--- src/rtl/ssm_tile_sched.sv ---
// Tile scheduler for the FP16 SSM tile engine: walks the head-tile x P-tile grid
// head-major, launching the engine per tile and handing finished tiles to writeback.
module ssm_tile_sched #(
    parameter int H       = 24,
    parameter int P       = 64,
    parameter int H_TILE  = 12,
    parameter int P_TILE  = 16,
    parameter int IW      = 4,
    parameter int TIMEOUT = 4096
) (
    input  logic          clk,
    input  logic          rst,
    input  logic          start,
    input  logic          abort,
    output logic          busy,
    output logic          done,
    output logic          err_timeout,
    output logic          tile_start,
    input  logic          tile_done,
    output logic [IW-1:0] tile_h_idx,
    output logic [IW-1:0] tile_p_idx,
    output logic          wb_valid,
    input  logic          wb_ready,
    output logic [7:0]    tile_count
);
    localparam int NH = H / H_TILE;
    localparam int NP = P / P_TILE;
    localparam int WW = (TIMEOUT > 2) ? $clog2(TIMEOUT) : 1;
    localparam logic [WW-1:0] WMAX   = WW'(TIMEOUT - 1);
    localparam logic [IW-1:0] H_LAST = IW'(NH - 1);
    localparam logic [IW-1:0] P_LAST = IW'(NP - 1);

    typedef enum logic [2:0] {IDLE, LAUNCH, WAIT, WRITE, FINISH} state_t;

    state_t        state;
    logic [WW-1:0] wcnt;

    always_ff @(posedge clk) begin
        if (rst) begin
            state       <= IDLE;
            wcnt        <= '0;
            err_timeout <= 1'b0;
            tile_h_idx  <= '0;
            tile_p_idx  <= '0;
            tile_count  <= '0;
        end else if (abort && state != IDLE) begin
            // Cancel leaves indices, count and error flag as they were.
            state <= IDLE;
        end else begin
            case (state)
                IDLE: begin
                    if (start && !abort) begin
                        tile_h_idx  <= '0;
                        tile_p_idx  <= '0;
                        tile_count  <= '0;
                        err_timeout <= 1'b0;
                        state       <= LAUNCH;
                    end
                end
                LAUNCH: begin
                    wcnt  <= '0;
                    state <= WAIT;
                end
                WAIT: begin
                    // Completion takes precedence over a watchdog expiry in the same cycle.
                    if (tile_done) begin
                        state <= WRITE;
                    end else if (wcnt == WMAX) begin
                        err_timeout <= 1'b1;
                        state       <= FINISH;
                    end else begin
                        wcnt <= wcnt + 1'b1;
                    end
                end
                WRITE: begin
                    if (wb_ready) begin
                        if (tile_count != 8'hFF)
                            tile_count <= tile_count + 8'd1;
                        if (tile_h_idx == H_LAST && tile_p_idx == P_LAST) begin
                            state <= FINISH;
                        end else begin
                            if (tile_p_idx == P_LAST) begin
                                tile_p_idx <= '0;
                                tile_h_idx <= tile_h_idx + 1'b1;
                            end else begin
                                tile_p_idx <= tile_p_idx + 1'b1;
                            end
                            state <= LAUNCH;
                        end
                    end
                end
                FINISH:  state <= IDLE;
                default: state <= IDLE;
            endcase
        end
    end

    assign busy       = (state != IDLE);
    assign done       = (state == FINISH);
    assign tile_start = (state == LAUNCH);
    assign wb_valid   = (state == WRITE);

endmodule

--- config.mk ---
export PLATFORM = ihp-sg13g2
export DESIGN_NAME = ssm_tile_sched
export DESIGN_NICKNAME = d
export VERILOG_FILES = /design/src/rtl/ssm_tile_sched.sv
export SDC_FILE = /design/constraint.sdc
export NUM_CORES = 1
export LEC_CHECK = 0
export BUFFER_PORTS_ARGS = -buffer_cell sg13g2_buf_2
export CAP_MARGIN = 20
export CORE_MARGIN = 25
export CORE_UTILIZATION = 55
export CTS_CLUSTER_SIZE = 5
export DETAILED_ROUTE_END_ITERATION = 10
export PLACE_DENSITY = 0.77
export SYNTH_ARGS = -nofsm -noshare
export SYNTH_HDL_FRONTEND = slang
export SYNTH_SLANG_ARGS = --single-unit
--- constraint.sdc ---
create_clock -name clk -period 1.3 [get_ports clk]
set_input_delay 0.13 -clock clk [delete_from_list [all_inputs] [get_ports clk]]
set_output_delay 0.13 -clock clk [all_outputs]
set_load 0.05 [all_outputs]
======== Word-level counts from Yosys, hierarchy flattened ========
Index checks and enable logic that the tools add are counted.
storage, ports and cells
  input port bits ......................... 6
  bits in registers ....................... 32
operators by class
  reduce and logical (&&, ||, !) cells .... 16
  muxes and demuxes ....................... 26
  bitwise gates (word level) .............. 1
  eq/ne operators ......................... 17
  add/sub/neg operators ................... 4
operators with widths
  operator                                                                 number
  4-bit two-way mux                                                        7
  12-bit two-way mux                                                       2
  8-bit two-way mux                                                        3
  12-bit case mux with 2 select lines                                      1
  4-bit case mux with 2 select lines                                       2
  8-bit case mux with 2 select lines                                       1
  3-bit two-way mux                                                        5
  5-bit AND reduction                                                      3
  12-bit by 1-bit adder with 12-bit output, second input constant          1
  12-bit equality test, second input constant                              1
  3-bit case mux with 4 select lines                                       1
  2-bit inequality test, second input constant                             5
  4-bit by 1-bit adder with 4-bit output, second input constant            2
  8-bit by 1-bit adder with 8-bit output, second input constant            1
  8-bit inequality test, second input constant                             1
  3-bit by 2-bit equality test with 1-bit output, second input constant    2
  2-bit by 1-bit inequality test with 1-bit output, second input constant  3
  6-bit AND reduction                                                      1
  2-bit nonzero test                                                       3
  4-bit by 1-bit equality test with 1-bit output, second input constant    1
  4-bit by 2-bit equality test with 1-bit output, second input constant    1
  4-bit AND reduction                                                      1
  3-bit by 1-bit equality test with 1-bit output, second input constant    1
  3-bit equality test, second input constant                               1
  10 further kinds                                                         14

======== Longest topological paths before layout ========
Gate-level depths: netlist of the first run.
  depth after elaboration ................. 5
  gate-level depth with buffers ........... 7
  depth with buffers taken out ............ 5

======== Least setup slack after synthesis of the first run ========
Ideal clock, no wire load.
  path type ............................... register to register
  start point ............................. register tile_count[0]
  end point ............................... register tile_count[2]
  required time ........................... 1.178 ns
  stages on the path, launching flop included .. 6
  period minus slack after synthesis ...... 1.178 ns
  setup time .............................. 0.122 ns
  data arrival time ....................... 1.056 ns
  path buffers ............................ 0
  setup slack ............................. 0.122 ns
  path through ............................ dfrbpq_1 -> nand4_1 -> nor3_1 -> nor4_1 -> xnor2_1 -> nor2_1
between the ends
  cells in the longest elaborated chain, start to end .. 4
ends and longest elaborated chain
  element                                 line  RTL
  start, declared                         24    output logic [7:0] tile_count
  start signal, assigned                  78    tile_count <= tile_count + 8'd1;
  8-bit by 1-bit adder with 8-bit output  78
  8-bit two-way mux                       77    if (tile_count != 8'hFF)
  8-bit two-way mux                       76    if (wb_ready) begin
  8-bit case mux with 2 select lines      50    case (state)
Parallel ways exist; a longest one is shown, timed or not. The select of a mux whose other input is x is not followed.
A chain may end at the register's enable or synchronous reset.

======== Final worst setup path of the first run ========
  start point ............................. register wcnt[5]
  end point ............................... register state[2]
between the ends
  cells in the longest elaborated chain, start to end .. 3
ends and longest elaborated chain
  element                                 line  RTL
  start, declared                         36    logic [WW-1:0] wcnt;
  start signal, assigned                  72    wcnt <= wcnt + 1'b1;
  12-bit equality test                    68    end else if (wcnt == WMAX) begin
  3-bit inequality test (no source line)  --
  3-bit AND reduction (no source line)    --
  end signal, assigned                    67    state <= WRITE;
  end signal, assigned                    70    state <= FINISH;
  end signal, assigned                    80    state <= FINISH;
  end, declared                           35    state_t state;
Every way passes these cells.

==> results.toml, run 1 <==
[floorplanning]
core-area_um2 = 6480
fp.dieArea_um2 = 17500
taps = 0
die_h_um = 132
start_util_pct = 57.3
ioPinCount = 27
rows = 21
dieWidth_um = 132

[route]
drc_errors = 0
post_drt_wl_per_cell_um = 20.7
drt-initial-drc-count = 90
ant_nets = 0
via_count = 1993
drt_pass1_iterations = 4
routed_wl_um = 6850
via_per_inst = 6.02

[timing]
hold_viol_final = 0
fmax_mhz = 823
period_share_pct = 93.5
slew-limit-headroom_pct = 89.4
setup_ws_ns = 0.0842
fanout_violations = 0
setup_viol = 0
worst_pin_slew_ns = 0.265
slew_violations = 0
final.setup.tns_ns = 0
skew_ns = 0.00559
period_minus_slack_ns = 1.22

[cells_and_area]
fin_util_pct = 67.6
final_area_um2 = 4380
fill_cells = 343
num_antenna_cells = 0
areaGrowthSynthToFinish_pct = 18.0
fin_cells = 331
layout.nets = 339
drive_gt1_share_pct = 15.7

[yosys]
synth_top_area_cell = "dfrbpq_1"
yosysWarningCount = 1
synthesis.area_um2 = 3710
synth_top_cell_area_share_pct = 42.2
syn_inst = 247
synth-seq-cells = 32
ys_types = 36
yosysSeqAreaShare_pct = 42.2
synthTopCellsByArea = "dfrbpq_1, a21oi_1, nand3_1"
synth.avg_cell_area_um2 = 15.0

[critical_path]
slowest_stage = "or4_1"
cpPeakStageDelay_ns = 0.25
crit_path_end_kind = "flip-flop"
path_delay_family = "simple AND/OR/NAND/NOR gates"
crit_required_ns = 1.38
worstPathCellList = "nand4_1 -> nor3_2 -> nor4_1 -> or4_1 -> nor4_2"
crit_buf_inv = 0
cp_max_fo = 5
cp.arrival_ns = 1.30
crit_path_start_kind = "flip-flop"
critical_path_class = "flip-flop to flip-flop"

[grt]
grt_max_degree = 9
grt_antenna_before_repair = 0
grt_pass1_vias = 2001
grt_pass1_wl_um = 11400
grt_overflow = 0
track_usage_pct = 5.66

[clock_network]
cts.clk_slew.worst_paths_ns = 0.04
tritoncts = "done"
cts_hold_buffers = 0
insertion_delay_ns = 0.22
cts_made_buffers = 9
clock-sinks = 32
htree_levels = 3
root_buffer = "buf_4"
clockBufferDepth = 2

[min_path]
hold_class = "input pin to flip-flop"

[pwr]
p_leak_nw = 146
power_density_nw_per_um2 = 496
ir_drop_mv = 7.13

[place]
pre_cts_ws_ns = 0.0929
place.gp.congestion = 0.484
placed_area_um2 = 4210
dp.cells = 317
hpwl_um = 5410
port_buffers = 26

[run]
maxCapViolations = 0

[outcome]
status = "completed"
through the flow:
| step | total power, W | hold WS (ns) |
|---|---|---|
| 2_1_floorplan | 0.00164 | 0.251 |
| 3_3_place_gp | 0.00170 | 0.281 |
| 3_5_place_dp | 0.00170 | 0.286 |
| 4_1_cts | 0.00218 | 0.0916 |
| 5_1_grt | 0.00227 | 0.0961 |
| 6_report | 0.00217 | 0.0978 |
worst register-to-register path, stage by stage (launching register included):
cell,delay (ns)
dfrbpq_1,0.19
nand4_1,0.22
nor3_2,0.21
nor4_1,0.09
or4_1,0.25
nor4_2,0.12
Yosys cell counts, drive strengths merged:
| master | instances |
|---|---|
| dfrbpq | 32 |
| tiehi | 1 |
| nor2b | 4 |
| xnor2 | 3 |
| a21o | 12 |
| a221oi | 3 |
| buf | 10 |
| inv | 15 |
| o21ai | 13 |
| nor4 | 11 |
| a21oi | 20 |
| nand3 | 17 |
| nand3b | 2 |
| or2 | 6 |
| nand2 | 20 |
| nand2b | 12 |
| or3 | 1 |
| a22oi | 3 |
| or4 | 5 |
| and2 | 6 |
| and3 | 1 |
| mux2 | 1 |
| nor2 | 17 |
| nand4 | 12 |
| nor3 | 16 |
| and4 | 4 |
cells in the final DEF, fill, tap and decap left out:
| cell type | instances |
|---|---|
| tiehi | 32 |
| dfrbpq_1 | 30 |
| buf_1 | 27 |
| buf_2 | 26 |
| nand2_1 | 20 |
| a21oi_1 | 19 |
| nand3_1 | 17 |
| inv_1 | 14 |
| o21ai_1 | 13 |
| nor2_1 | 13 |
| nand4_1 | 12 |
| nand2b_1 | 11 |
| nor3_1 | 11 |
| a21o_1 | 11 |
| nor4_1 | 10 |
| buf_4 | 10 |
| or2_1 | 6 |
| and2_1 | 6 |
| nor3_2 | 5 |
| or4_1 | 5 |
| nor2_2 | 4 |
| and4_1 | 4 |
| nor2b_1 | 4 |
| a221oi_1 | 3 |
| a22oi_1 | 3 |
| xnor2_1 | 3 |
| nand3b_1 | 2 |
| dfrbpq_2 | 2 |
| inv_2 | 1 |
| nand2b_2 | 1 |
| a21o_2 | 1 |
| nor4_2 | 1 |
| or3_1 | 1 |
| a21oi_2 | 1 |
| and3_1 | 1 |
| mux2_1 | 1 |
sequential cells by signal (all words and copies together), names as in the netlist:
name,count
wcnt,12
tile_count,8
tile_h_idx,4
tile_p_idx,4
state,3
err_timeout,1
logic make-up (layout without fill, tap and decap cells):
kind of cell / Yosys count / in the layout / share of synthesized area [%]
buffers and inverters: 25 / 78 / 5.96
muxes: 1 / 1 / 0.489
DFF: 32 / 32 / 42.2
AOI/OAI and AO/OA: 51 / 51 / 14.4
xor gates and xnor gates: 3 / 3 / 1.17
and+or+nand+nor: 134 / 134 / 35.6
other: 1 / 32 / 0.195
repair_timing:
action,4_1_cts,5_1_grt
setup buffers,0,5
gates resized for setup,0,2
setup endpoints to repair,0,18
hold endpoints to repair,0,0
routing by layer:
metal	GRT usage, %	up-vias	routed length, um
Metal5	0	-	0
Metal4	0	0	130
Metal3	9.62	42	3250
Metal2	13.4	898	3470
Metal1	-	1053	-
cell type report:
class	count	area (um^2)	share of cell area (%)
repair buffers	54	446	10.2
clock buffers	9	131	2.98
flip-flops and latches	32	1570	35.9
multi-input cells	189	1920	43.8
tie cells	32	232	5.30
inverters	15	83.5	1.90
report_power, final:
group | switching (W) | internal, W
combinational | 0.000213 | 0.000105
clock | 0.000222 | 0.000252
sequential | 0.0000195 | 0.00136
total | 0.000454 | 0.00172
worst paths after layout:
path / startpoint / end / slack, ns / cells after the start
worst min register to register: err_timeout / err_timeout / 0.30 / 2
worst max register to register: wcnt[5] / state[2] / 0.08 / 5
worst min-delay path: rst / wcnt[2] / 0.1 / 2
worst max-delay path: wcnt[5] / state[2] / 0.08 / 5
Power figures use the tool's default switching activity.
==> inputs of run 2 (changes only) <==
Settings changed: ABC_AREA set to 1, CORE_ASPECT_RATIO set to 0.75, CORE_MARGIN 25 to 20, PLACE_DENSITY 0.77 to 0.78.
==> results.toml, run 2 <==
[clock_network]
cts.clk_slew.worst_paths_ns = 0.04
cts_made_buffers = 9
clockBufferDepth = 2
tritoncts = "done"
insertion_delay_ns = 0.23
clock-sinks = 32
root_buffer = "buf_4"
htree_levels = 3

[yosys]
synth-seq-cells = 32
ys_top_cells_by_count = "inv_1, nand2_1, dfrbpq_1"
synth_flop_cell = "dfrbpq_1"
yosysWarningCount = 1
syn_inst = 254
yosysSeqAreaShare_pct = 46.1
ys_types = 27
synth_top_cell_area_share_pct = 46.1
synthTopCellsByArea = "dfrbpq_1, nand2_1, a21oi_1"
synthesis.area_um2 = 3400
synth_top_area_cell = "dfrbpq_1"
synth.avg_cell_area_um2 = 13.4

[floorplanning]
rows = 17
die_h_um = 108
core-area_um2 = 5800
start_util_pct = 58.7
ioPinCount = 27
taps = 0
dieWidth_um = 131
fp.dieArea_um2 = 14100

[timing]
slew-limit-headroom_pct = 92.8
fmax_mhz = 759
setup_viol = 8
fanout_violations = 0
slew_violations = 0
rsz0062_at_grt = "true"
skew_ns = 0.0103
setup_ws_ns = -0.0179
period_minus_slack_ns = 1.32
hold_viol_final = 0
period_share_pct = 101
worst_pin_slew_ns = 0.181

[route]
post_drt_wl_per_cell_um = 18.0
via_count = 1812
via_per_inst = 5.10
drt-initial-drc-count = 49
routed_wl_um = 6400
drc_errors = 0
ant_nets = 0
drt_pass1_iterations = 5

[critical_path]
crit_path_start_kind = "flip-flop"
cp_max_fo = 8
reg2reg_to = "wcnt[1]"
regToRegSetupSlack_ns = -0.02
cp.arrival_ns = 1.43
startpoint = "wcnt[1]"
ff2ff_path_depth = 11
crit_required_ns = 1.41
crit_path_end_kind = "flip-flop"
r2r-start = "wcnt[1]"
critical_path_class = "flip-flop to flip-flop"

[outcome]
status = "finished, violations left"
violations = "negative setup slack"

[grt]
grt_antenna_before_repair = 0
grt_overflow = 0
grt_pass1_wl_um = 10300
grt_pass1_vias = 1855
grt_max_degree = 9
track_usage_pct = 6.43

[cells_and_area]
fill_cells = 283
fin_cells = 355
largest_reg_flops = 12
top_register = "wcnt"
num_antenna_cells = 0
fin_util_pct = 75.6
drive_gt1_share_pct = 26.5
areaGrowthSynthToFinish_pct = 28.9
layout.nets = 357
top_regs = "wcnt x12, tile_count x8"
final_area_um2 = 4390
layout_commonest_cell = "inv_1"
final_cell_mix = "inv_1, buf_1, nand2_1, tiehi, buf_2"

[pwr]
power_density_nw_per_um2 = 828
p_leak_nw = 109
p_comb_share_pct = 38.5
p_clk_share_pct = 15.2
p_seq_share_pct = 46.3
ir_drop_mv = 9.14
netSwitchingFraction_pct = 33.8
p_int_w = 0.00241
p_sw_w = 0.00123

[min_path]
whs_endpoint = "tile_h_idx[1]"
hold_class = "input pin to flip-flop"
hold_depth = 2
min_from = "rst"

[run]
maxCapViolations = 0

[place]
hpwl_um = 4930
dp.cells = 336
pre_cts_ws_ns = -0.0105
placed_area_um2 = 4080
place.gp.congestion = 0.513
port_buffers = 26
## run 2: changes by cell type after synthesis, moves of 7 or more
| cell | delta |
|---|---|
| inv_1 | +25 |
| nor2_2 | +8 |
| nor4_1 | -9 |
| nand3_1 | +7 |
| a21o_1 | -10 |
| nor2_1 | +13 |
| nand4_1 | -9 |
| o21ai_1 | -7 |
| nand2_1 | +19 |
## run 2: how the worst max path moves through the flow
stage / to / slack (ns) / cells past startpoint
5_1_grt: wcnt[2] / -0.15 / 11
3_5_place_dp: tile_p_idx[3] / -0.01 / 12
4_1_cts: wcnt[2] / -0.001 / 11
2_1_floorplan: wcnt[0] / -0.12 / 11
3_3_place_gp: tile_h_idx[1] / -0.002 / 13
6_report: wcnt[1] / -0.02 / 11
## run 2: critical path, stage by stage (launching register included)
cell      delay [ns]
dfrbpq_2        0.19
nand2_2         0.06
nor3_2          0.09
nand4_1         0.15
nor3_2          0.12
nand4_1         0.18
nand2_2         0.07
nand2_2         0.08
nand2_2         0.09
inv_4           0.08
nor2_2          0.06
nor2_2          0.04
## run 2: cells by family after synthesis
kind of cell / share of synthesized area, %
simple gates: 35.7
buf+inv: 7.89
compound gates: 9.70
flops: 46.1
xor+xnor: 0.427
other cells: 0.213
## run 2: final cells by class
class / count / area, um^2 / area share (%)
clock buffers: 15 / 174 / 3.97
repair buffers: 59 / 512 / 11.7
inverters: 41 / 240 / 5.46
tie cells: 32 / 232 / 5.30
multi-input cells: 176 / 1650 / 37.6
flip-flops and latches: 32 / 1580 / 36.0
## run 2: layer usage
layer / up-vias / global-route usage (%) / wire length [um] / part of all wire, %
Metal2: 786 / 15.1 / 3180 / 50
Metal5: - / 0 / 0 / 0
Metal3: 22 / 11.0 / 3090 / 48
Metal4: 0 / 0 / 129 / 2.0
Metal1: 1004 / - / - / -
## run 2: stage by stage
| step | setup TNS [ns] | total power, W | hold WS [ns] |
|---|---|---|---|
| 2_1_floorplan | -1.26 | 0.00264 | 0.258 |
| 3_3_place_gp | -0.00176 | 0.00298 | 0.285 |
| 3_5_place_dp | -0.0200 | 0.00300 | 0.288 |
| 4_1_cts | -0.00121 | 0.00356 | 0.0916 |
| 5_1_grt | -1.63 | 0.00385 | 0.0812 |
| 6_report | -0.114 | 0.00363 | 0.100 |
## run 2: power groups by stage
stage                     Sequential, W  Clock (W)  Combinational, W
after floorplan                 0.00173          0          0.000904
after global placement          0.00169          0           0.00130
after detailed placement        0.00169          0           0.00131
after CTS                       0.00167   0.000566           0.00133
after global routing            0.00170   0.000612           0.00154
final                           0.00168   0.000552           0.00140
## run 2: repair_timing
| action | CTS | global route |
|---|---|---|
| pin swaps | 0 | 2 |
| hold buffers | 0 | 0 |
| setup endpoints to repair | 11 | 29 |
| resized for setup | 3 | 22 |
| setup buffers | 1 | 4 |
==> inputs of run 3 (changes only) <==
--- a/constraint.sdc
+++ b/constraint.sdc
@@ -3,2 +3,2 @@
 set_output_delay 0.13 -clock clk [all_outputs]
-set_load 0.05 [all_outputs]
+set_load 0.02 [all_outputs]
==> results.toml, run 3 (synthesis results as in run 2) <==
[clock_network]
root_buffer = "buf_4"
cts_made_buffers = 9
clock-sinks = 32
tritoncts = "done"
clockBufferDepth = 2
htree_levels = 3
insertion_delay_ns = 0.22
cts.clk_slew.worst_paths_ns = 0.04

[grt]
track_usage_pct = 6.28
grt_overflow = 0
grt_max_degree = 9
grt_util_metal2_pct = 14.9
busiest_layer = "Metal2"
grt_pass1_vias = 1806
grt_antenna_before_repair = 0
grt_use_metal4_pct = 0
grt_pass1_wl_um = 10200
grtUsagemetal3_pct = 10.7

[timing]
final.setup.tns_ns = -0.765
skew_ns = 0.00377
period_minus_slack_ns = 1.37
slew_violations = 0
fmax_mhz = 732
setup_ws_ns = -0.0668
setup_viol = 15
worst_pin_slew_ns = 0.156
hold_viol_final = 0
rsz0062_at_grt = "true"
fanout_violations = 0
period_share_pct = 105
slew-limit-headroom_pct = 93.8

[floorplanning]
fp.dieArea_um2 = 14100
start_util_pct = 58.7
taps = 0
ioPinCount = 27
rows = 17
die_h_um = 108
core-area_um2 = 5800
dieWidth_um = 131

[critical_path]
crit_required_ns = 1.41
cp_max_fo = 8
regToRegSetupSlack_ns = -0.07
crit_top_cell = "nand2_2"
critical_path_class = "flip-flop to flip-flop"
crit_path_end_kind = "flip-flop"
crit_path_start_kind = "flip-flop"
r2r-start = "wcnt[0]"
cpPeakStageDelay_ns = 0.19
ff2ff_path_depth = 12
cp.arrival_ns = 1.47
worstPathCellList = "nand2_2 -> nor3_2 -> nand4_1 -> buf_2 -> nor3_2 -> nand4_1 -> nand2_2 -> nand2_2 -> nand2_2 -> inv_4 -> nor2_2 -> nor2_2"
startpoint = "wcnt[0]"
reg2reg_to = "wcnt[2]"
slowest_stage = "dfrbpq_2"

[pwr]
p_leak_nw = 103
netSwitchingFraction_pct = 32.0
p_seq_share_pct = 46.2
ir_drop_mv = 7.82
p_clk_share_pct = 15.1
p_int_w = 0.00245
p_comb_share_pct = 38.6
power_w = 0.00360
power_density_nw_per_um2 = 813
p_sw_w = 0.00115

[cells_and_area]
areaGrowthSynthToFinish_pct = 30.2
final_cell_mix = "buf_1, inv_1, nand2_1, tiehi, buf_2"
fill_cells = 297
largest_reg_flops = 12
drive_gt1_share_pct = 24.6
top_register = "wcnt"
num_antenna_cells = 0
top_regs = "wcnt x12, tile_count x8"
layout.nets = 364
layout_commonest_cell = "buf_1"
fin_util_pct = 76.4

[place]
hpwl_um = 4890
port_buffers = 26
place.gp.congestion = 0.514

[route]
drt-initial-drc-count = 49
via_per_inst = 4.97
ant_nets = 0
drc_errors = 0
post_drt_wl_per_cell_um = 17.6
routed_wl_um = 6380
drt_pass1_iterations = 4
via_count = 1800

[outcome]
violations = "negative setup slack"
status = "finished, violations left"

[min_path]
hold_class = "input pin to flip-flop"
min_from = "rst"
hold_depth = 2
whs_endpoint = "tile_p_idx[0]"

[run]
maxCapViolations = 0
[run 3: cell count changes in the layout (fill, tap and decap cells not counted), moves of 2 or more]
cell	change
buf_4	-2
dfrbpq_2	-3
nor2_1	+2
buf_1	+7
nor2_2	-2
dfrbpq_1	+3
[run 3: repair_timing]
action | 4_1_cts | 5_1_grt
setup endpoints to repair | 16 | 30
pin swaps | 1 | 3
hold buffers | 0 | 0
setup buffers | 3 | 5
gates resized for setup | 8 | 17
[run 3: stage by stage]
step                worst slack, ns  hold WS [ns]  std cells  area [um^2]
detailed placement          -0.0344         0.297        341         4100
global route                 -0.231         0.112        362         4430
floorplan                    -0.118         0.258        285         3650
CTS                         -0.0272         0.120        359         4330
finish                      -0.0668         0.126        362         4430
global placement            -0.0171         0.293        341         4100
[run 3: worst max-delay path by stage]
| stage | end | slack (ns) |
|---|---|---|
| after floorplan | wcnt[2] | -0.12 |
| after global placement | tile_count[1] | -0.02 |
| after detailed placement | state[0] | -0.03 |
| after CTS | wcnt[2] | -0.03 |
| after global routing | wcnt[3] | -0.23 |
| final | wcnt[2] | -0.07 |
[run 3: layout make-up]
class                           count  area, um^2  area share (%)
Clock buffer                       15         174            3.93
Sequential cell                    32        1570            35.5
Inverter                           41         238            5.37
Timing Repair Buffer               66         566            12.8
Multi-Input combinational cell    176        1650            37.2
Tie cell                           32         232            5.24
[run 3: power groups by stage]
| stage | Clock (W) | Sequential (W) | Combinational, W |
|---|---|---|---|
| 3_3_place_gp | 0 | 0.00167 | 0.00122 |
| 3_5_place_dp | 0 | 0.00167 | 0.00123 |
| 5_1_grt | 0.000595 | 0.00168 | 0.00155 |
| 2_1_floorplan | 0 | 0.00170 | 0.000859 |
| 6_report | 0.000544 | 0.00166 | 0.00139 |
| 4_1_cts | 0.000558 | 0.00166 | 0.00129 |
[run 3: layer usage]
layer,up-vias,wire [um]
Metal1,1016,-
Metal4,0,111
Metal5,-,0
Metal2,758,3380
Metal3,26,2890
[run 3: worst max-delay path, delay by kind of cell, from the launching register on]
kind | cells | cell delay, ns
buffers and inverters | 2 | 0.20
and+or+nand+nor | 10 | 0.85
DFF | 1 | 0.19
